File: src/rtl/bpred_pkg.sv
// Shared definitions for the bimodal/gshare branch predictor: counter encodings
// and saturating step helpers.
package bpred_pkg;

  typedef enum logic [1:0] {
    SNT = 2'b00,
    WNT = 2'b01,
    WT  = 2'b10,
    ST  = 2'b11
  } ctr_e;

  localparam logic [1:0] CTR_RESET = WNT;

  function automatic logic [1:0] sat_inc(input logic [1:0] c);
    return (c == ST) ? c : c + 2'd1;
  endfunction

  function automatic logic [1:0] sat_dec(input logic [1:0] c);
    return (c == SNT) ? c : c - 2'd1;
  endfunction

endpackage

File: src/rtl/branch_predictor_sat_counter2.sv
// 2-bit saturating up/down counter with enable and synchronous reset; one per BHT entry.
module sat_counter2
  import bpred_pkg::*;
(
  input  logic       clk,
  input  logic       reset,
  input  logic       en,
  input  logic       up,
  output logic [1:0] value
);

  always_ff @(posedge clk) begin
    if (reset) begin
      value <= CTR_RESET;
    end else if (en) begin
      value <= up ? sat_inc(value) : sat_dec(value);
    end
  end

endmodule

File: src/rtl/branch_predictor.sv
// Branch history table of 2-bit counters with F->D prediction register and stats.
// Build option: define BPRED_GSHARE_EN to hash the fetch index with a global history register.
module branch_predictor
  import bpred_pkg::*;
#(
  parameter int unsigned IDX_BITS = 6,
  parameter int unsigned CNT_W    = 16
) (
  input  logic             clk,
  input  logic             reset,
  input  logic [31:0]      pcF,
  input  logic             stallD,
  input  logic             flushD,
  input  logic             branchD,
  input  logic             equalD,
  output logic             predTakenF,
  output logic             brbitD,
  output logic [CNT_W-1:0] branchCount,
  output logic [CNT_W-1:0] mispredCount
);

  localparam int unsigned ENTRIES = 2 ** IDX_BITS;

  logic [ENTRIES-1:0][1:0] bht;
  logic [IDX_BITS-1:0]     idx_pc;
  logic [IDX_BITS-1:0]     idxF;
  logic [IDX_BITS-1:0]     idxD;
  logic                    train;
  logic                    unused_pc_bits;

  assign idx_pc         = pcF[IDX_BITS+1:2];
  assign unused_pc_bits = ^{pcF[31:IDX_BITS+2], pcF[1:0]};
  assign train          = branchD & ~stallD;

`ifdef BPRED_GSHARE_EN
  logic [IDX_BITS-1:0] ghr;

  // History shifts only on real training updates, never on stalled cycles.
  always_ff @(posedge clk) begin
    if (reset) begin
      ghr <= '0;
    end else if (train) begin
      ghr <= {ghr[IDX_BITS-2:0], equalD};
    end
  end

  assign idxF = idx_pc ^ ghr;
`else
  assign idxF = idx_pc;
`endif

  // Each entry trains only when the resolving branch's index matches it.
  for (genvar i = 0; i < ENTRIES; i++) begin : g_bht
    sat_counter2 u_ctr (
      .clk   (clk),
      .reset (reset),
      .en    (train && (idxD == IDX_BITS'(i))),
      .up    (equalD),
      .value (bht[i])
    );
  end

  assign predTakenF = bht[idxF][1];

  // F->D register: stall holds, flush clears.
  always_ff @(posedge clk) begin
    if (reset) begin
      brbitD <= 1'b0;
      idxD   <= '0;
    end else if (stallD) begin
      brbitD <= brbitD;
      idxD   <= idxD;
    end else if (flushD) begin
      brbitD <= 1'b0;
      idxD   <= '0;
    end else begin
      brbitD <= predTakenF;
      idxD   <= idxF;
    end
  end

  always_ff @(posedge clk) begin
    if (reset) begin
      branchCount  <= '0;
      mispredCount <= '0;
    end else if (train) begin
      if (branchCount != '1) begin
        branchCount <= branchCount + CNT_W'(1);
      end
      if ((equalD != brbitD) && (mispredCount != '1)) begin
        mispredCount <= mispredCount + CNT_W'(1);
      end
    end
  end

endmodule

File: config.mk
export PLATFORM = ihp-sg13g2
export DESIGN_NAME = branch_predictor
export DESIGN_NICKNAME = d
export VERILOG_FILES = /design/src/rtl/bpred_pkg.sv /design/src/rtl/branch_predictor_sat_counter2.sv /design/src/rtl/branch_predictor.sv
export SDC_FILE = /design/constraint.sdc
export NUM_CORES = 1
export LEC_CHECK = 0
export ABC_AREA = 1
export BUFFER_PORTS_ARGS = -buffer_cell sg13g2_buf_4
export CAP_MARGIN = 20
export CORE_ASPECT_RATIO = 0.8
export CORE_MARGIN = 25
export CORE_UTILIZATION = 43
export DETAILED_ROUTE_END_ITERATION = 16
export GPL_ROUTABILITY_DRIVEN = 0
export GPL_TIMING_DRIVEN = 0
export PLACE_DENSITY = 0.65
export SLEW_MARGIN = 20
export SYNTH_ARGS = -nofsm -noshare
export SYNTH_HDL_FRONTEND = slang
export SYNTH_SLANG_ARGS = --single-unit
File: constraint.sdc
create_clock -name clk -period 2.22 [get_ports clk]
set_input_delay 0.222 -clock clk [delete_from_list [all_inputs] [get_ports clk]]
set_output_delay 0.222 -clock clk [all_outputs]
set_load 0.01 [all_outputs]
---- Word level (Yosys, flattened, before mapping) ----
Index checks and enable logic that the tools add are counted.
word-level totals
  memory bits (writable) .................. 0
  register bits after elaboration ......... 167
  bits in latches ......................... 0
  memories kept ........................... 0
  ROM bits ................................ 0
operators by class
  reductions and logical operators ........ 196
  $mul .................................... 0
  bitwise logic cells ..................... 2
  magnitude comparators ................... 1
  eq/ne operators ......................... 258
  div/mod/pow operators ................... 0
  add/subtract/negate cells ............... 130
  multiplexer cells ....................... 196
  shifts and indexed selects .............. 0
operators with widths
  kind                                                                    number
  2-bit two-way mux                                                       193
  2-bit inequality test (second input constant)                           128
  6-bit equality test (second input constant)                             32
  3-bit AND reduction                                                     64
  2-bit by 1-bit adder with 2-bit output (second input constant)          64
  2-bit equality test (second input constant)                             64
  2-bit zero test                                                         64
  2-bit by 1-bit subtractor with 2-bit output (second input constant)     64
  6-bit by 5-bit equality test with 1-bit output (second input constant)  16
  1-bit logical AND                                                       65
  6-bit by 4-bit equality test with 1-bit output (second input constant)  8
  16-bit by 1-bit adder with 16-bit output (second input constant)        2
  16-bit inequality test (second input constant)                          2
  6-bit by 3-bit equality test with 1-bit output (second input constant)  4
  2-bit binary-select mux with 6-bit select                               1
  6-bit by 2-bit equality test with 1-bit output (second input constant)  2
  6-bit by 7-bit < comparator with 1-bit output (second input constant)   1
  6-bit by 1-bit equality test with 1-bit output (second input constant)  1
  6-bit zero test                                                         1
  6-bit two-way mux                                                       1
  2-bit AND reduction                                                     2
  1-bit AND                                                               1
  1-bit two-way mux                                                       1
  1-bit inequality test                                                   1
  1-bit NOT                                                               1

---- Depth between registers and ports, before layout ----
Gate-level depths: netlist of the first run.
  word-level depth ........................ 4
  gate-level depth with buffers ........... 17

---- By module ----
A second synthesis of the first run with hierarchy kept.
second synthesis, totals
  cell total of the unflattened synthesis .. 1655
  area total of the unflattened synthesis .. 21166.3 sq um
by module, submodules not included
  module            area each (sq um)  instances  cells an instance
  sat_counter2      235.9              64         18
  branch_predictor  6070.5             1          503

---- Least setup slack after synthesis of the first run ----
Ideal clock, no wire load.
  path kind ............................... reg-to-reg
  start point ............................. reg branchCount[0]
  end point ............................... reg branchCount[0]
  arrival ................................. 1481 ps
  cell stages (with the launch flop) ...... 14
  required time ........................... 2100 ps
  slack ................................... 619 ps
  period minus slack after synthesis ...... 1601 ps
  cells stage by stage .................... dfrbpq_1 > nand2_2 > nor3_2 > nand4_1 > buf_2 > nor3_2 > nand4_1 > nor3_2 > nand3_1 > buf_4 > buf_8 > nand3_1 > nand2_1 > nor2_1
between the ends
  word-level cells in the longest chain between the ends .. 2
ends and longest elaborated chain
  item                                                                              RTL line                source
  start, declared                                                                   branch_predictor.sv:18  output logic [CNT_W-1:0] branchCount,
  start signal, assigned                                                            branch_predictor.sv:88  branchCount <= branchCount + CNT_W'(1);
  branches (longest 2 deep; another with 16-bit by 1-bit adder with 16-bit output)  -
Parallel ways; which one is timed is not known.
A chain may end at the register's enable or synchronous reset.

---- Worst setup path after layout of the first run ----
  start point ............................. in pcF[4]
  end point ............................... out predTakenF
between the ends
  word-level cells in the longest chain between the ends .. 2
ends and longest elaborated chain
  item                                       RTL line                source
  start, declared                            branch_predictor.sv:11  input logic [31:0] pcF,
  2-bit binary-select mux with 6-bit select  branch_predictor.sv:63  assign predTakenF = bht[idxF][1];
  2-bit two-way mux (not written as such)    branch_predictor.sv:63
  end, declared                              branch_predictor.sv:16  output logic predTakenF,
Every way passes these cells. The select of a mux whose other input is x is not followed.

==> flow_summary.toml, run 1 <==
[outcome]
outcome = "finished, violations left"
violations = "fanout limit"

[route]
ant_nets = 0
drtIter0Drc = 607
drc = 0
wl_per_cell_um = 25.95
via_count = 10066
drt_pass1_iterations = 4
via_per_inst = 5.812
wirelength_um = 44940

[flow_run]
maxCapViolCount = 0

[timing]
slew_viol_final = 0
slew_headroom = 0.7587
fmax_mhz = 469.4
fin_crit_ns = 2.131
clock_skew_ns = 0.007316
fin_crit_sh = 0.9597
finalSetupViolCount = 0
finalHoldViolCount = 0
drv_fanout = 1
tightest_slew_ns = 0.6050
hold_slack_ns = 0.07334
rsz0062_at_grt = "false"

[critical_path]
critPathLaunchType = "input pin"
end_kind = "output port"
rr_startpoint = "branchCount[0]$_SDFFE_PP0P_"
crit_top_cell = "buf_1"
startpoint = "pcF[4]"
critPathKind = "input pin to output port"
cp_data_required_time_ns = 2.00
crit_path_max_fanout = 8
cp_slowest_cell = "buf_1"
r2r_slack_ns = 0.19
crit_chain = "buf_1, inv_1, buf_1, buf_1, buf_2, nand2_1, a22oi_1, nand2_1, a221oi_1, o21ai_1, buf_4"
critPathMaxStageDelay_ns = 0.22
critPathArrivalTime_ns = 1.91

[cells_and_area]
seq_area_um2 = 8181
antenna_cells = 0
syn2layout_area_growth_pct = 20.44
nets = 1765
fillCellCount = 2444
layout-drive-gt1-share = 0.07794
final_cell_mix = "nand2_1 (253), inv_1 (200), a21oi_1 (185)"
multiInputGateArea_um2 = 8660
final_cell_area_um2 = 22240
final_common_cell = "nand2_1"

[synth]
ys.flop_type = "dfrbpq_1"
avgSynthCellArea_um2 = 13.09
yosys-top-cells-area = "dfrbpq_1 (44%), nand2_1 (9.9%), a21oi_1 (9.1%), o21ai_1 (5.9%), inv_1 (5.7%)"
synth.distinct_cells = 31
synth_top_area_frac = 0.4432
syn_area_um2 = 18460
synth_seq_cells = 167
syn_inst = 1410
seq_area_frac_synth = 0.4432
yosys.area.top_type = "dfrbpq_1"
synth_warnings = 1

[global_route]
use_metal3 = 0.1648
grtUsageTotal = 0.08861
grt.busiest_layer = "Metal2"
grt_pass1_wl_um = 67770
grtUsagemetal2 = 0.1918
use_metal4 = 0
grt_max_degree = 17
antenna_found_initial = 0
grt_overflow = 0
grt_pass1_vias = 9829

[floorplan]
io_pins = 72
fp.dieW_um = 281.7
nWellTaps = 0
core-area_um2 = 41890
die_h_um = 235.3
die_area_um2 = 66280
rows = 48
initial_utilization = 0.4407

[power]
power.density_nw_per_um2 = 340.2
leakage_nw = 1331
irDropWorstVdd_mv = 6.469

[worst_hold_path]
hp-start = "pcF[7]"
hp-class = "input pin to flip-flop"

[clocking]
cts_made_buffers = 49
cts_tree = "done"
clk_latency_ns = 0.37
cts_max_path_buffers = 3
cts_htree_levels = 5
cts_sinks = 167
cts_root_buf = "buf_8"
clk_pin_slew_ns = 0.03
hold_buffers = 0

[placed_design]
dpl.hpwl_um = 35610
placed_cell_area_um2 = 20660
portBuffers = 39
-- logic make-up (layout without fill, tap and decap cells) --
| logic type | after synthesis | after routing | synth area share |
|---|---|---|---|
| AOI/OAI and AO/OA | 334 | 334 | 0.1680 |
| and+or+nand+nor | 623 | 623 | 0.2798 |
| muxes | 2 | 2 | 0.001966 |
| xor gates and xnor gates | 24 | 24 | 0.01887 |
| other | 1 | 167 | 0.0003931 |
| buffers and inverters | 259 | 415 | 0.08777 |
| DFF | 167 | 167 | 0.4432 |
-- layout make-up --
type,count,share of cell area
flip-flops and latches,167,0.3679
repair buffers,100,0.04578
inverters,196,0.04871
clock buffers,49,0.06765
multi-input cells,983,0.3895
clock inverters,7,0.001714
plain buffers,63,0.02423
tie cells,167,0.05451
-- state kept, by name, indices dropped and copies added (netlist names) --
signal,flops
mispredCount,16
g_bht.u_ctr.value,128
branchCount,16
brbitD,1
idxD,6
-- cell usage after synthesis, types with 10 or more instances --
cell type    n
nor2_2      13
nor2_1     106
nand3_1    108
nor4_1      18
nor3_1      61
xnor2_1     18
a21oi_1    185
inv_1      194
nand2b_1    24
dfrbpq_1   167
buf_1       51
nand3b_1    10
a22oi_1     19
nand2_1    253
o21ai_1    120
-- layer usage --
metal	wire length, µm	part of all wire	up-vias
Metal3	22610	0.50	277
Metal4	1600	0.036	10
Metal2	20670	0.46	4536
Metal1	-	-	5243
Metal5	63	0.0014	-
-- report_power, final --
| part | switching [mW] | total [mW] | internal (mW) |
|---|---|---|---|
| registers | 0.0179 | 3.96 | 3.94 |
| logic | 0.292 | 0.411 | 0.119 |
| clock network | 1.04 | 3.19 | 2.15 |
| total | 1.35 | 7.56 | 6.21 |
-- worst max-delay path: cells and delay by family --
kind                   cells  cell delay (ns)
buffers and inverters      6             0.88
AND/OR/NAND/NOR            2             0.26
AO/OA/AOI/OAI              3             0.55
-- metrics by stage --
stage          power (mW)    util  cells  setup WS, ns  TNS [ns]
2_1_floorplan       4.223       -   1576        0.6191         0
3_3_place_gp        4.356  0.4830   1615        0.1501         0
3_5_place_dp        4.395  0.4932   1674       -0.3906    -14.03
4_1_cts             7.577  0.5302   1730       0.04707         0
5_1_grt             7.769  0.5308   1732       0.01149         0
6_report            7.564  0.5308   1732       0.08944         0
-- repair_timing --
item | 4_1_cts | 5_1_grt
resized for setup | 2 | 5
endpoints found under the setup margin | 1 | 28
hold endpoints to repair | 0 | 0
setup buffers | 0 | 2
pin swaps | 0 | 2
-- path summary, 6_finish.rpt --
path | endpoint | cells after the start
worst min-delay path | idxD[5]$_SDFFE_PP0N_ | 3
worst min register to register | g_bht[54].u_ctr.value[1]$_SDFFE_PP0P_ | 1
worst max-delay path | predTakenF | 11
worst max register to register | branchCount[5]$_SDFFE_PP0P_ | 14
No activity file was read; power rests on OpenSTA's default activity.
==> run 2: changes to the inputs <==
- CAP_MARGIN: 20 -> 25
- GPL_TIMING_DRIVEN: 0 -> 1
==> run 2 against run 1 <==
The run still ends with fanout limit unresolved. Setup slack improved by 0.29 ns. Flip-flop and latch count unchanged. Sequential share of layout area increased by 0.45 points. Register-to-register slack improved by 0.18 ns. Cell area decreased by 1.2%. Via count decreased by 5.3%. Cell count decreased by 1.7%. Critical path type is now flip-flop to flip-flop. Critical endpoint is now mispredCount[5]$_SDFFE_PP0P_. Largest power group unchanged.
==> flow_summary.toml, run 2 (synthesis gave the netlist of run 1 again) <==
[outcome]
outcome = "finished, violations left"
violations = "fanout limit"

[route]
wl_per_cell_um = 21.30
wl_metal4_um = 838
wl_metal2_um = 18270
via_per_inst = 5.602
ant_nets = 0
drc = 0
drtIter0Drc = 382
via_count = 9534
drt_pass1_iterations = 4
route.metal3.wl_um = 17140
wirelength_um = 36250

[global_route]
grt_pass1_wl_um = 58000
grtUsageTotal = 0.07216
grt_pass1_vias = 9361
grt_overflow = 0
grt_max_degree = 17
antenna_found_initial = 0

[critical_path]
crit_buf_inv = 1
critPathKind = "flip-flop to flip-flop"
critPathLaunchType = "flip-flop"
critPathMaxStageDelay_ns = 0.21
critPathArrivalTime_ns = 2.10
r2r_slack_ns = 0.37
cp_slowest_cell = "dfrbpq_1"
end_kind = "flip-flop"
crit_path_max_fanout = 8
crit_chain = "nand2_2, nor2_2, nand2_2, nor2_2, nand2_2, nor2_2, nand2_2, nor2_2, nand3_1, nor3_2, nand3_1, nand2_2, buf_1, nand2_1, nand2_1, nor2_1"
cp_data_required_time_ns = 2.47
cpLargestDelayFamily = "simple AND/OR/NAND/NOR gates"
crit_top_cell = "nand2_2"

[power]
irDropWorstVdd_mv = 14.01
p_sw_mw = 1.281
internal_power_mw = 6.201
pwr-share-comb = 0.048
leakage_nw = 1350
power.density_nw_per_um2 = 340.7
seqPwrFrac = 0.530
p_clk_frac = 0.422
p_sw_frac = 0.1712

[timing]
finalSetupViolCount = 0
tightest_slew_ns = 0.4960
fin_crit_ns = 1.845
fin_setup_tns_ns = 0
drv_fanout = 1
clock_skew_ns = 0.006782
hold_slack_ns = 0.03059
fin_crit_sh = 0.8312
fmax_mhz = 541.9
slew_viol_final = 0
slew_headroom = 0.8022
rsz0062_at_grt = "false"
finalHoldViolCount = 0

[worst_hold_path]
hp-class = "input pin to flip-flop"

[placed_design]
portBuffers = 45
placed_cells = 1646
dpl.hpwl_um = 28070
placed_cell_area_um2 = 20420

[floorplan]
rows = 48
nWellTaps = 0
core-area_um2 = 41890
initial_utilization = 0.4407
die_h_um = 235.3
io_pins = 72
die_area_um2 = 66280
fp.dieW_um = 281.7

[clocking]
cts_tree = "done"
cts_made_buffers = 49
clk_latency_ns = 0.37
cts_root_buf = "buf_8"
cts_htree_levels = 5
postCtsSetupBuffers = 0
cts_max_path_buffers = 3
cts_sinks = 167
post_cts_resized = 0
hold_buffers = 0
clk_pin_slew_ns = 0.03

[cells_and_area]
syn2layout_area_growth_pct = 18.99
final_cell_mix = "nand2_1 (253), inv_1 (201), a21oi_1 (185)"
top_regs = "g_bht.u_ctr.value: 128 flops, branchCount: 16 flops, mispredCount: 16 flops"
top_register = "g_bht.u_ctr.value"
nets = 1735
final_cell_area_um2 = 21970
antenna_cells = 0
largest_register_ffs = 128
layout-drive-gt1-share = 0.07344
final_cells = 1702
fin_util = 0.5244
fillCellCount = 2426
final_common_cell = "nand2_1"

[flow_run]
maxCapViolCount = 0
run 2: changes by cell type in the layout (fill, tap and decap cells not counted), sizes merged:
| cell | previous run | this run |
|---|---|---|
| buf | 212 | 182 |
run 2: path summary, 6_finish.rpt:
kind / start / to / depth (start not counted)
max: mispredCount[1]$_SDFFE_PP0P_ / mispredCount[5]$_SDFFE_PP0P_ / 16
min: reset / g_bht[3].u_ctr.value[1]$_SDFFE_PP0P_ / 2
max reg2reg: mispredCount[1]$_SDFFE_PP0P_ / mispredCount[5]$_SDFFE_PP0P_ / 16
min reg2reg: g_bht[54].u_ctr.value[1]$_SDFFE_PP0P_ / g_bht[54].u_ctr.value[1]$_SDFFE_PP0P_ / 1
run 2: area by class of cell:
| class | instances | area, µm² | area share |
|---|---|---|---|
| tie cells | 167 | 1212 | 0.05517 |
| flip-flops and latches | 167 | 8181 | 0.3724 |
| clock buffers | 49 | 1504 | 0.06847 |
| clock inverters | 7 | 38.10 | 0.001735 |
| repair buffers | 133 | 1297 | 0.05906 |
| inverters | 196 | 1081 | 0.04923 |
| multi-input cells | 983 | 8653 | 0.3939 |
run 2: power groups by stage:
stage,Sequential (mW),Combinational [mW],Clock (mW)
6_report,3.96,0.358,3.16
2_1_floorplan,3.99,0.229,0
3_3_place_gp,4.00,0.349,0
4_1_cts,3.96,0.358,3.20
3_5_place_dp,4.00,0.356,0
5_1_grt,3.96,0.407,3.34
run 2: per-layer routing:
layer   track usage  vias up  part of all wire
Metal4    0.0001302        0             0.023
Metal1            -     5182                 -
Metal3       0.1262      182              0.47
Metal2       0.1664     4170              0.50
Metal5            0        -                 0
run 2: through the flow:
stage	power (mW)	setup WS, ns
floorplan	4.223	0.6191
global route	7.708	0.05412
CTS	7.519	0.3680
global placement	4.344	0.4098
detailed placement	4.352	0.3765
finish	7.484	0.3747
==> run 3: changes to the inputs <==
- PLACE_DENSITY: 0.65 -> 0.67
- clock period: 2.22 -> 1.5 ns (I/O delays scaled with it)
==> run 3 against run 2 <==
The run ends with fanout limit, setup timing unresolved. Combinational power up 76%. Register-to-register slack worse by 0.47 ns. Worst hold slack improved by 0.077 ns. Sequential power grew 48%. Count of clock-buffer cells in the layout up 2. Maximum frequency up 16%.
==> flow_summary.toml, run 3 (synthesis gave the netlist of run 1 again) <==
[critical_path]
end_kind = "flip-flop"
cp_data_required_time_ns = 1.75
critPathLaunchType = "flip-flop"
r2r-end = "mispredCount[0]$_SDFFE_PP0P_"
crit_chain = "nand2_2, nor2_2, nand2_2, nor2_2, nand2_2, nor2_2, nand2_2, nor2_2, nand3_1, nor3_2, nand3_1, nand2_2, buf_8, xnor2_1, nor2_1"
cp_slowest_cell = "dfrbpq_2"
rr_startpoint = "mispredCount[1]$_SDFFE_PP0P_"
critPathArrivalTime_ns = 1.85
startpoint = "mispredCount[1]$_SDFFE_PP0P_"
crit_path_max_fanout = 7
r2r_slack_ns = -0.09
critPathCapture = "mispredCount[0]$_SDFFE_PP0P_"
critPathMaxStageDelay_ns = 0.19
r2r_cells = 15
crit_top_cell = "nand2_2"
critPathKind = "flip-flop to flip-flop"

[power]
power.density_nw_per_um2 = 478.0
seqPwrFrac = 0.524
p_clk_frac = 0.420
p_sw_frac = 0.1726
leakage_nw = 1281
internal_power_mw = 9.268
p_sw_mw = 1.933
total_power_mw = 11.20
irDropWorstVdd_mv = 12.38
pwr-share-comb = 0.056

[route]
drt_pass1_iterations = 5
wirelength_um = 37850
drtIter0Drc = 449
ant_nets = 0
drc = 0
via_per_inst = 5.550
via_count = 10062
wl_per_cell_um = 20.88

[floorplan]
fp.dieW_um = 281.7
die_area_um2 = 66280
nWellTaps = 0
initial_utilization = 0.4407
rows = 48
core-area_um2 = 41890
die_h_um = 235.3
io_pins = 72

[global_route]
grt_pass1_vias = 9843
grtUsageTotal = 0.07393
grt_overflow = 0
antenna_found_initial = 0
grt_max_degree = 17
grt_pass1_wl_um = 59910

[worst_hold_path]
hp-class = "input pin to flip-flop"
worst_hold_path.num_cells = 4

[placed_design]
placed_cell_area_um2 = 21100
pre_cts_ws_ns = -0.04994
dpl.hpwl_um = 28630
portBuffers = 45

[flow_run]
maxCapViolCount = 0

[timing]
tightest_slew_ns = 0.2946
drv_fanout = 1
finalHoldViolCount = 0
clock_skew_ns = 0.004890
slew_viol_final = 0
slew_headroom = 0.8825
fin_crit_ns = 1.593
finalSetupViolCount = 25
setup_slack_ns = -0.09275
fmax_mhz = 627.8
rsz0062_at_grt = "true"
fin_crit_sh = 1.062

[cells_and_area]
seq_area_um2 = 8219
nets = 1844
largest_register_ffs = 128
syn2layout_area_growth_pct = 26.94
fin_util = 0.5594
final_cell_area_um2 = 23430
multiInputGateArea_um2 = 8849
layout-drive-gt1-share = 0.1423
fillCellCount = 2363
top_regs = "g_bht.u_ctr.value: 128 flops, branchCount: 16 flops, mispredCount: 16 flops"
top_register = "g_bht.u_ctr.value"
final_common_cell = "nand2_1"
final_cell_mix = "nand2_1 (226), inv_1 (180), a21oi_1 (175)"
antenna_cells = 0

[clocking]
cts_max_path_buffers = 3
clk_pin_slew_ns = 0.03
cts_root_buf = "buf_8"
cts_htree_levels = 5
cts_sinks = 167
clk_latency_ns = 0.37
cts_made_buffers = 49
cts_tree = "done"

[outcome]
violations = "fanout limit, setup timing"
outcome = "finished, violations left"
## run 3: cell types whose count changed in the layout (fill, tap and decap cells not counted), sizes merged
cell	change
buf	+107
dlygate4sd3	+4
## run 3: per-layer routing
| metal | track usage | up-vias | wire length (µm) |
|---|---|---|---|
| Metal1 | - | 5403 | - |
| Metal2 | 0.1789 | 4442 | 19950 |
| Metal3 | 0.1222 | 217 | 16790 |
| Metal4 | 0.0009112 | 0 | 1106 |
| Metal5 | 0 | - | 0 |
## run 3: worst min path at each step
stage | slack, ns | start | end
6_report | 0.11 | flushD | idxD[5]$_SDFFE_PP0N_
5_1_grt | 0.09 | flushD | idxD[4]$_SDFFE_PP0N_
4_1_cts | 0.08 | flushD | idxD[2]$_SDFFE_PP0N_
3_5_place_dp | 0.28 | g_bht[47].u_ctr.value[1]$_SDFFE_PP0P_ | g_bht[47].u_ctr.value[1]$_SDFFE_PP0P_
3_3_place_gp | 0.27 | g_bht[54].u_ctr.value[1]$_SDFFE_PP0P_ | g_bht[54].u_ctr.value[1]$_SDFFE_PP0P_
2_1_floorplan | 0.26 | g_bht[40].u_ctr.value[1]$_SDFFE_PP0P_ | g_bht[40].u_ctr.value[1]$_SDFFE_PP0P_
## run 3: final cells by class
class                      count  share of cell area
clock inverter                 7            0.001626
clock buffer                  51             0.06480
sequential                   167              0.3507
multi-input combinational    983              0.3776
tie                          167             0.05172
timing repair buffer         242              0.1053
inverter                     196             0.04823
## run 3: critical path, delay by kind of cell, from the launching register on
| kind | cells | cell delay, ns |
|---|---|---|
| xor gates and xnor gates | 1 | 0.09 |
| and+or+nand+nor | 13 | 1.09 |
| buffers and inverters | 1 | 0.11 |
| DFF | 1 | 0.19 |
## run 3: stage by stage
| step | instances | hold slack, ns | setup TNS, ns |
|---|---|---|---|
| after floorplan | 1576 | 0.2623 | -0.9595 |
| after global placement | 1699 | 0.2746 | -0.02739 |
| after detailed placement | 1699 | 0.2808 | -0.3340 |
| after CTS | 1804 | 0.07692 | -0.4943 |
| after global routing | 1813 | 0.08834 | -5.766 |
| final | 1813 | 0.1076 | -1.291 |
## run 3: what timing repair did
item / CTS / global route
pin swaps: 15 / 35
setup endpoints to repair: 19 / 38
hold endpoints to repair: 5 / 0
setup buffers: 48 / 14
hold buffers: 4 / 0
gates resized for setup: 22 / 68
## run 3: power by group through the flow
stage / clock network (mW) / logic (mW) / registers (mW)
global placement: 0 / 0.571 / 5.91
CTS: 4.76 / 0.604 / 5.86
global route: 4.97 / 0.701 / 5.87
detailed placement: 0 / 0.581 / 5.91
floorplan: 0 / 0.343 / 5.91
finish: 4.71 / 0.630 / 5.87
